==> config.mk <==
export PLATFORM = asap7
export DESIGN_NAME = d_reg_chain
export DESIGN_NICKNAME = d
export VERILOG_FILES = /design/src/rtl/d_reg_chain.sv
export SDC_FILE = /design/constraint.sdc
export NUM_CORES = 1
export LEC_CHECK = 0
export ABC_AREA = 1
export BUFFER_PORTS_ARGS = -buffer_cell BUFx4_ASAP7_75t_R
export CORE_AREA = 1 1 10.3 10.5
export CORNER = TC
export CTS_BUF_LIST = BUFx16f_ASAP7_75t_R
export CTS_CLUSTER_DIAMETER = 5
export DETAILED_ROUTE_END_ITERATION = 8
export DIE_AREA = 0 0 11.3 11.5
export PLACE_DENSITY = 0.74
export SKIP_LAST_GASP = 1
export SLEW_MARGIN = 15
export SYNTH_ARGS = -nofsm -noshare
export SYNTH_HDL_FRONTEND = slang
export SYNTH_SLANG_ARGS = --single-unit
==> constraint.sdc <==
# times in ps, capacitances in fF
create_clock -name i_clk -period 202 [get_ports i_clk]
set_input_delay 30.3 -clock i_clk [delete_from_list [all_inputs] [get_ports i_clk]]
set_output_delay 30.3 -clock i_clk [all_outputs]
set_load 1 [all_outputs]
==> src/rtl/d_reg_chain.sv <==
// Enable-gated register chain with per-stage valid bits, fill count, clear and parallel load.
// Optional transparent bypass on q is built when D_REG_CHAIN_BYPASS_EN is defined.
module d_reg_chain #(
  parameter int               WIDTH     = 8,
  parameter int               DEPTH     = 4,
  parameter logic [WIDTH-1:0] RESET_VAL = '0,
  localparam int              CW        = $clog2(DEPTH + 1)
) (
  input  logic                   i_clk,
  input  logic                   i_rst_n,
  input  logic                   i_en,
  input  logic                   i_clr,
  input  logic                   i_load,
  input  logic [WIDTH-1:0]       i_d,
  input  logic [WIDTH*DEPTH-1:0] i_par_d,
`ifdef D_REG_CHAIN_BYPASS_EN
  input  logic                   i_bypass,
`endif
  output logic [WIDTH-1:0]       o_q,
  output logic                   o_q_valid,
  output logic [WIDTH*DEPTH-1:0] o_taps,
  output logic [CW-1:0]          o_fill_cnt,
  output logic                   o_full
);

  logic [WIDTH-1:0] r_stage [DEPTH];
  logic             r_vld   [DEPTH];
  logic [CW-1:0]    r_fill_cnt;

  logic [WIDTH-1:0] w_stage_in [DEPTH];
  logic             w_vld_in   [DEPTH];
  logic             w_fill_inc;

  genvar gi;
  generate
    for (gi = 0; gi < DEPTH; gi++) begin : g_stage
      // Stage 0 takes serial input; every later stage takes its predecessor.
      if (gi == 0) begin : g_head
        assign w_stage_in[gi] = i_d;
        assign w_vld_in[gi]   = 1'b1;
      end else begin : g_body
        assign w_stage_in[gi] = r_stage[gi-1];
        assign w_vld_in[gi]   = r_vld[gi-1];
      end

      always_ff @(posedge i_clk or negedge i_rst_n) begin
        if (!i_rst_n) begin
          r_stage[gi] <= RESET_VAL;
          r_vld[gi]   <= 1'b0;
        end else if (i_clr) begin
          r_stage[gi] <= RESET_VAL;
          r_vld[gi]   <= 1'b0;
        end else if (i_load) begin
          r_stage[gi] <= i_par_d[gi*WIDTH +: WIDTH];
          r_vld[gi]   <= 1'b1;
        end else if (i_en) begin
          r_stage[gi] <= w_stage_in[gi];
          r_vld[gi]   <= w_vld_in[gi];
        end
      end

      assign o_taps[gi*WIDTH +: WIDTH] = r_stage[gi];
    end
  endgenerate

  // A word leaving the tail balances the word entering the head, so the count only
  // moves while the tail is still empty; the DEPTH guard keeps it from wrapping.
  assign w_fill_inc = !r_vld[DEPTH-1] && (r_fill_cnt != CW'(DEPTH));

  always_ff @(posedge i_clk or negedge i_rst_n) begin
    if (!i_rst_n) begin
      r_fill_cnt <= '0;
    end else if (i_clr) begin
      r_fill_cnt <= '0;
    end else if (i_load) begin
      r_fill_cnt <= CW'(DEPTH);
    end else if (i_en && w_fill_inc) begin
      r_fill_cnt <= r_fill_cnt + CW'(1);
    end
  end

  assign o_fill_cnt = r_fill_cnt;
  assign o_full     = (r_fill_cnt == CW'(DEPTH));

`ifdef D_REG_CHAIN_BYPASS_EN
  // Bypass is transparent like the old latch, but reset still forces q to RESET_VAL.
  assign o_q       = !i_rst_n ? RESET_VAL : (i_bypass ? i_d : r_stage[DEPTH-1]);
  assign o_q_valid = !i_rst_n ? 1'b0 : (i_bypass | r_vld[DEPTH-1]);
`else
  assign o_q       = r_stage[DEPTH-1];
  assign o_q_valid = r_vld[DEPTH-1];
`endif

endmodule

======== Word-level counts from Yosys, hierarchy flattened ========
Cells that the tools add are included.
operators by class
  order comparisons ....................... 0
  shifts and indexed selects .............. 0
  reduce and logical (&&, ||, !) cells .... 5
  add/sub/neg operators ................... 1
  div/mod/pow operators ................... 0
  bitwise operators ....................... 0
  muxes and demuxes ....................... 27
  multipliers ............................. 0
  eq/ne operators ......................... 2
operators by type and width
  kind                                           count
  2-to-1 mux 8 bit                               12
  2-to-1 mux 1 bit                               12
  2-to-1 mux 3 bit                               3
  nonzero test 3 bit                             2
  adder 3 x 1 -> 3 bit (second input constant)   1
  equality test 3 bit (second input constant)    1
  inequality test 3 bit (second input constant)  1
  logical AND 1 bit                              2
  zero test 1 bit                                1
storage, ports and cells
  output and inout port bits .............. 45
  input bits .............................. 45
  latch bits .............................. 0
  memories kept ........................... 0
  bits in writable memories ............... 0
  bits in read-only memories .............. 0
  register bits ........................... 39

======== Depth between registers and ports, before layout ========
Gate-level depths: netlist of the first run.
  word-level depth ........................ 6
  depth in mapped cells ................... 5
  gate-level depth less buffers ........... 5

======== Least setup slack after synthesis of the first run ========
OpenSTA, ideal clock, no wires.
  path type ............................... flip-flop to flip-flop
  from .................................... reg r_fill_cnt[0] (netlist: o_fill_cnt[0])
  to ...................................... reg r_fill_cnt[1] (netlist: o_fill_cnt[1])
  period minus slack after synthesis ...... 186.6 ps
  slack ................................... 15.4 ps
  data arrival time ....................... 160.8 ps
  data required time ...................... 176.2 ps
  stages on the path, launching flop included .. 6
  setup time .............................. 25.8 ps
  cell sequence ........................... DFFASRHQNx1 > BUFx2 > NAND2x1 > OAI21x1 > OR2x2 > AOI21x1
on the way
  cells in the longest elaborated chain, start to end .. 4
  elaborated cells between the ends (all ways) .. 8
  classes of those cells .................. 1 x add/sub; 1 x eq/ne; 3 x mux; 3 x reduce/logical
RTL lines
  item                                                           line    RTL
  from (decl)                                                    28      logic [CW-1:0] r_fill_cnt;
  from (signal assigned)                                         76      r_fill_cnt <= CW'(DEPTH);
  from (signal assigned)                                         78      r_fill_cnt <= r_fill_cnt + CW'(1);
  adder 3 x 1 -> 3 bit or inequality test 3 bit (tied branches)  78, 68
  2-to-1 mux 3 bit or logical AND 1 bit (tied branches)          77, 68
  2-to-1 mux 3 bit or logical AND 1 bit (tied branches)          75, 77
  2-to-1 mux 3 bit or nonzero test 3 bit (tied branches)         n/a
Several ways; a longest one is shown, not always the timed one. The select of a mux whose other input is x is not followed.
A chain may end at the register's enable or synchronous reset.

======== Final worst setup path of the first run ========
  from .................................... reg r_fill_cnt[0] (netlist: o_fill_cnt[0])
  to ...................................... out o_full
on the way
  cells in the longest elaborated chain, start to end .. 1
RTL lines
  item                 line  RTL
  equality test 3 bit  83    assign o_full = (r_fill_cnt == CW'(DEPTH));
  to (decl)            23    output logic o_full
Every way passes these cells.

==> parameters.txt, run 1 <==
Parameter                              Value

Setup path
  Largest fanout on the critical path ... 2
  Cell repeated most along the worst path ... INVx1
  Critical path data arrival time ... 172 ps
  CP max stage delay ... 60 ps
  Worst Path Class, Setup ... register to primary output
  Kind of cell with the highest combined delay on the critical path ... flip-flops
  Kind of end point of the critical path ... primary output
  Buf+Inv Stages, Crit Path ... 3
  Cell Chain, Critical Path ... INVx1 -> OR3x1 -> INVx1 -> BUFx4f
  Critical-path cell with the highest stage delay ... DFFASRHQNx1
  Worst endpoint required time ... 172 ps
  Startpoint class of the critical path ... register

Route
  Mean number of vias per cell ... 5.83
  M4 wire length ... 84 um
  M2 WL ... 257 um
  Wirelength per Cell ... 1.66 um
  Antenna viol nets, final ... 0
  Top layer in use ... M5
  TritonRoute pass-1 iters ... 3
  Amount of wire on M3 after detailed routing ... 320 um
  1st-iter DRT viols ... 98
  Total via count in the routed design ... 2447
  Total wirelength of the detailed-routed design ... 696 um
  Number of DRC violations after detailed routing ... 0

STA
  Clock Skews ... 1.66 ps
  Hold Worst Slack ... 8.19 ps
  Final total negative setup slack ... -0.0822 ps
  Max-slew headroom at the worst pin ... 0.687
  Transition at the pin with the smallest max-transition slack ... 100 ps
  Max-slew violation count ... 0
  Hold violation count in the final report ... 0
  Ratio of final minimum period to clock period ... 1.00
  Unrepaired setup endpoints after global routing ... yes
  Number of setup violations in the final report ... 1
  Max Freq ... 4.95 GHz
  Final min period ... 202 ps
  Slack of the critical path ... -0.0822 ps

CTS
  TritonCTS clock tree ... done
  Level count of the clock H-tree ... 2
  Inserted Clock Buffers ... 5
  Hold buffer count at cts ... 0
  Cell at the root of the clock tree ... BUFx16f
  Number of buffers between clock root and the deepest sink ... 2
  Count of clock tree sinks ... 39
  Clock network latency to the later pin of the worst-skew pair ... 40 ps
  Clock input transition at the sequential cells of the worst setup and hold paths ... 10 ps

Global routing
  Total overflow reported by the global router ... 0
  Maximum number of pins on one net before global-route repair ... 40
  Total global-route track usage ... 0.0662
  Global-route wire length before repair ... 1130 um
  Vias in the first global route ... 2396

Place
  # port buffers ... 89
  Placed Instances ... 409
  Final estimated routing congestion in global placement ... 0.510
  HPWL Detailed ... 527 um
  Post-place setup slack ... 7.90 ps

Die
  Horiz. Die Dim ... 11.3 um
  Number of placement rows ... 34
  Die boundary height ... 11.5 um
  Die Area ... 130 sq um
  Starting Density ... 0.383
  Top Ports ... 90
  Area of the core region ... 84.8 sq um

Cells and area
  Finished Layout Cells ... 420
  Sequential cell area ... 14.8 sq um
  Inserted Diodes ... 0
  Net count of the finished layout ... 396
  Area taken by multi-input logic gates ... 13.2 sq um
  Final Core Density ... 0.542
  Area Overhead vs Synth ... 41.5%
  Fill cell count ... 467
  Share of post-route cells with drive strength above 1 ... 0.347

Hold path
  Worst hold-check path type ... input pin to async pin

Pwr
  VDD IR-drop max ... 5410 uV
  Power density over the cells ... 13400 nW/um^2
  P_leak ... 34.6 nW

Run status
  Violations in the final reports ... setup timing
  Outcome ... finished, violations left

Logic synthesis
  Number of warning messages in the yosys log ... 1
  Fraction of the mapped netlist area in compound gates ... 0.296
  Netlist Area Pre-Place ... 32.5 sq um
  Flop and latch count out of synthesis ... 39
  Post-synthesis xor/xnor area fraction ... 0
  Yosys cell types ... 19
  Dominant combinational cell family by area after synthesis ... compound AO/OA/AOI/OAI gates
  Post-synthesis adder-cell area fraction ... 0
  Sequential element share of the synthesized area ... 0.455
  Syn_area_per_cell ... 0.143 sq um
  Synthesized-area fraction occupied by and/or/nand/nor cells ... 0.110
  Mapped Cells ... 227

Job
  Maximum Capacitance Violations ... 0
[kinds of logic after synthesis]
| family | count (synthesis) |
|---|---|
| DFF | 39 |
| other | 1 |
| AOI/OAI and AO/OA | 81 |
| and+or+nand+nor | 41 |
| buffers and inverters | 65 |
[state kept, by name, indices dropped and copies added, names as in the netlist]
signal / flops
o_fill_cnt: 3
o_q: 8
o_q_valid: 1
o_taps: 24
r_vld: 3
[power by group]
group / switching (mW) / total, mW / internal, mW / leakage, nW
combinational: 0.0726 / 0.157 / 0.0847 / 25.8
sequential: 0.0166 / 0.194 / 0.177 / 6.13
clock: 0.0935 / 0.267 / 0.174 / 2.66
total: 0.183 / 0.618 / 0.436 / 34.6
[worst paths after layout]
| path | start | to | slack, ps | depth (start not counted) |
|---|---|---|---|---|
| setup / recovery | o_fill_cnt[0] | o_full | -0.08 | 4 |
| hold / removal | i_rst_n | o_q[6] | 8 | 1 |
| setup reg to reg | o_fill_cnt[0] | o_fill_cnt[2] | 9 | 6 |
| hold reg to reg | r_vld[2] | r_vld[2] | 57 | 1 |
| max in group asynchronous | i_rst_n | r_vld[1] | 167 | 1 |
| min in group i_clk | i_d[5] | o_taps[5] | 20 | 3 |
[placed cells by master (no fill, tap or decap)]
| master | n |
|---|---|
| AND2x2 | 11 |
| AO21x1 | 28 |
| AOI211x1 | 1 |
| AOI21x1 | 10 |
| BUFx10 | 1 |
| BUFx16f | 5 |
| BUFx3 | 8 |
| BUFx4 | 88 |
| BUFx4f | 1 |
| BUFx6f | 5 |
| DFFASRHQNx1 | 39 |
| INVx1 | 42 |
| INVx2 | 2 |
| NAND2x1 | 2 |
| NOR2x1 | 25 |
| OAI21x1 | 10 |
| OAI22x1 | 32 |
| OR2x2 | 1 |
| OR3x1 | 2 |
| TIEHIx1 | 39 |
[per-stage QoR]
stage	total power [mW]	instance area, sq um
after floorplan	0.285	34.1
after global placement	0.351	43.9
after detailed placement	0.353	43.9
after CTS	0.620	46.0
after global routing	0.636	46.0
final	0.618	46.0
[Yosys cell counts (all sizes together)]
| cell type | instances | area share |
|---|---|---|
| AND2 | 11 | 0.030 |
| AO21 | 28 | 0.075 |
| AOI21 | 10 | 0.036 |
| AOI211 | 1 | 0.0054 |
| BUF | 24 | 0.081 |
| DFFASRHQN | 39 | 0.46 |
| INV | 41 | 0.056 |
| NAND2 | 2 | 0.0054 |
| NOR2 | 25 | 0.067 |
| OAI21 | 10 | 0.036 |
| OAI22 | 32 | 0.14 |
| OR2 | 1 | 0.0027 |
| OR3 | 2 | 0.0054 |
| TIEHI | 1 | 0.0013 |
[per-layer routing]
metal | global-route usage | vias up
M5 | 0.0215 | 0
M2 | 0.153 | 1316
M1 | - | 939
M3 | 0.121 | 151
M4 | 0.0319 | 41
M6 | 0 | 0
M7 | 0 | -
[timing repair]
action	in CTS	in global routing
resized for setup	1	0
setup buffers	3	0
pin swaps	1	0
endpoints found under the setup margin	1	1
[area by class of cell]
type | instances | share of cell area
tap | 68 | 0.0431
multi-input combinational | 122 | 0.287
timing repair buffer | 103 | 0.233
tie | 39 | 0.0371
clock buffer | 5 | 0.0349
sequential | 39 | 0.322
clock inverter | 3 | 0.00317
inverter | 41 | 0.0393
Note: power is estimated with default switching activity, not from simulation.
==> run 2, diff against run 1 <==
Settings changed: SETUP_SLACK_MARGIN set to 15.0.
==> run 2 against run 1 <==
Compared with the run above: the flow still finishes with violations (setup timing); fmax down 0.18%; clock power about the same; design area up 1.9%; sequential cell count stayed put; sequential power about the same; critical path depth is the same; global-route usage rose by 0.060 points; sequential share of layout area decreased by 0.61 points; power is 0.70% higher; largest power group unchanged.
==> parameters.txt, run 2 (synthesized netlist as in run 1, its figures left out) <==
Parameter                              Value

Cells and area
  Fill cell count ... 467
  Most frequent standard cell in the layout excluding fill and tap cells ... BUFx4
  Final non-filler cell area ... 46.9 sq um
  Net count of the finished layout ... 402
  Share of post-route cells with drive strength above 1 ... 0.369
  Commonest cells after routing, fill and taps aside ... 87 x BUFx4, 40 x INVx1, 39 x DFFASRHQNx1, 39 x TIEHIx1, 32 x OAI22x1
  Area Overhead vs Synth ... 44.3%
  Max FFs per register ... 24
  Inserted Diodes ... 0
  Finished Layout Cells ... 426

STA
  Ratio of final minimum period to clock period ... 1.00
  Max Freq ... 4.94 GHz
  Number of setup violations in the final report ... 1
  Max-slew headroom at the worst pin ... 0.686
  Final min period ... 202 ps
  Transition at the pin with the smallest max-transition slack ... 100 ps
  Max-slew violation count ... 0
  Clock Skews ... 1.84 ps
  Unrepaired setup endpoints after global routing ... yes
  Slack of the critical path ... -0.449 ps
  Hold violation count in the final report ... 0

Global routing
  Maximum number of pins on one net before global-route repair ... 40
  Global-route wire length before repair ... 1140 um
  Total overflow reported by the global router ... 0
  Total global-route track usage ... 0.0668
  Vias in the first global route ... 2415

Setup path
  Kind of end point of the critical path ... primary output
  Worst endpoint required time ... 172 ps
  Startpoint of the lowest-slack register-to-register path ... o_fill_cnt[0]
  Critical-path cell with the highest stage delay ... DFFASRHQNx1
  Critical path data arrival time ... 172 ps
  FF-to-FF End ... o_fill_cnt[1]
  Count of cells along the worst register-to-register path ... 5
  Number of cells on the critical path ... 4
  Startpoint class of the critical path ... register
  Cell Chain, Critical Path ... INVx1 -> OR3x1 -> INVx1 -> BUFx4f
  Worst Setup SP ... o_fill_cnt[1]
  Worst Path Class, Setup ... register to primary output
  Largest fanout on the critical path ... 2
  R2R Setup Slk ... 19 ps
  Buf+Inv Stages, Crit Path ... 3
  CP max stage delay ... 60 ps
  Kind of cell with the highest combined delay on the critical path ... flip-flops
  Cell repeated most along the worst path ... INVx1

Job
  Maximum Capacitance Violations ... 0

Die
  Area of the core region ... 84.8 sq um
  Starting Density ... 0.383
  Die boundary height ... 11.5 um
  Horiz. Die Dim ... 11.3 um
  Die Area ... 130 sq um
  Top Ports ... 90
  Number of placement rows ... 34

Run status
  Violations in the final reports ... setup timing
  Outcome ... finished, violations left

Pwr
  Power density over the cells ... 13300 nW/um^2
  VDD IR-drop max ... 5410 uV
  P_leak ... 36.4 nW

CTS
  TritonCTS clock tree ... done
  Clock input transition at the sequential cells of the worst setup and hold paths ... 10 ps
  Count of clock tree sinks ... 39
  Cell at the root of the clock tree ... BUFx16f
  Number of buffers between clock root and the deepest sink ... 2
  Level count of the clock H-tree ... 2
  Inserted Clock Buffers ... 5
  Clock network latency to the later pin of the worst-skew pair ... 40 ps

Route
  TritonRoute pass-1 iters ... 2
  Total via count in the routed design ... 2471
  Number of DRC violations after detailed routing ... 0
  1st-iter DRT viols ... 98
  Wirelength per Cell ... 1.65 um
  Antenna viol nets, final ... 0
  Mean number of vias per cell ... 5.80
  Total wirelength of the detailed-routed design ... 704 um

Hold path
  Worst hold-check path type ... input pin to async pin

Place
  Final estimated routing congestion in global placement ... 0.510
  Post-DP Area ... 43.9 sq um
  Placed Instances ... 409
  # port buffers ... 89
  HPWL Detailed ... 527 um
## run 2: cell types whose count changed in the layout (fill, tap and decap cells not counted), moves of 2 or more
cell	change
INVx1	-2
BUFx6f	+3
BUFx3	+4
INVx2	+2
## run 2: worst max path at each step
stage,end,slack [ps]
2_1_floorplan,o_fill_cnt[1],15
3_3_place_gp,o_taps[9],11
3_5_place_dp,o_taps[16],8
4_1_cts,o_full,0.2
5_1_grt,o_full,-5
6_report,o_full,-0.4
## run 2: power breakdown
group	total, mW	internal, mW	switching [mW]
clock	0.267	0.174	0.0933
sequential	0.194	0.177	0.0166
combinational	0.162	0.0878	0.0740
## run 2: metal layers
metal	routed length, um	track usage
M7	0	0
M6	0	0
M5	34	0.0215
M4	86	0.0319
M3	323	0.123
M2	261	0.155
## run 2: layout make-up
type,instances,area [sq um],share of cell area
sequential,39,14.8,0.315
inverter,41,1.84,0.0392
tap,68,1.98,0.0423
tie,39,1.71,0.0364
timing repair buffer,109,11.4,0.244
multi-input combinational,122,13.4,0.286
clock buffer,5,1.60,0.0342
clock inverter,3,0.146,0.00311
## run 2: through the flow
stage          power, mW  utilization  setup slack [ps]  setup TNS, ps  hold slack [ps]
6_report           0.623        0.553            -0.449         -0.449             7.87
5_1_grt            0.641        0.553             -5.44          -5.44             8.85
4_1_cts            0.622        0.545             0.229              0             10.3
3_5_place_dp       0.353        0.518              7.90              0             53.2
3_3_place_gp       0.351        0.518              10.7              0             53.1
2_1_floorplan      0.285            -              15.4              0             9.14
## run 2: worst reg2reg max path, stage by stage (launching register included)
cell         delay [ps]
DFFASRHQNx1          61
BUFx3                29
NAND2x2              16
OAI21x1              19
OR2x2                29
AOI21x1              12
## run 2: what timing repair did
item	in CTS	in global routing
pin swaps	1	3
hold buffers	0	0
resized for setup	2	9
hold endpoints to repair	0	0
setup endpoints to repair	5	5
setup buffers	5	4
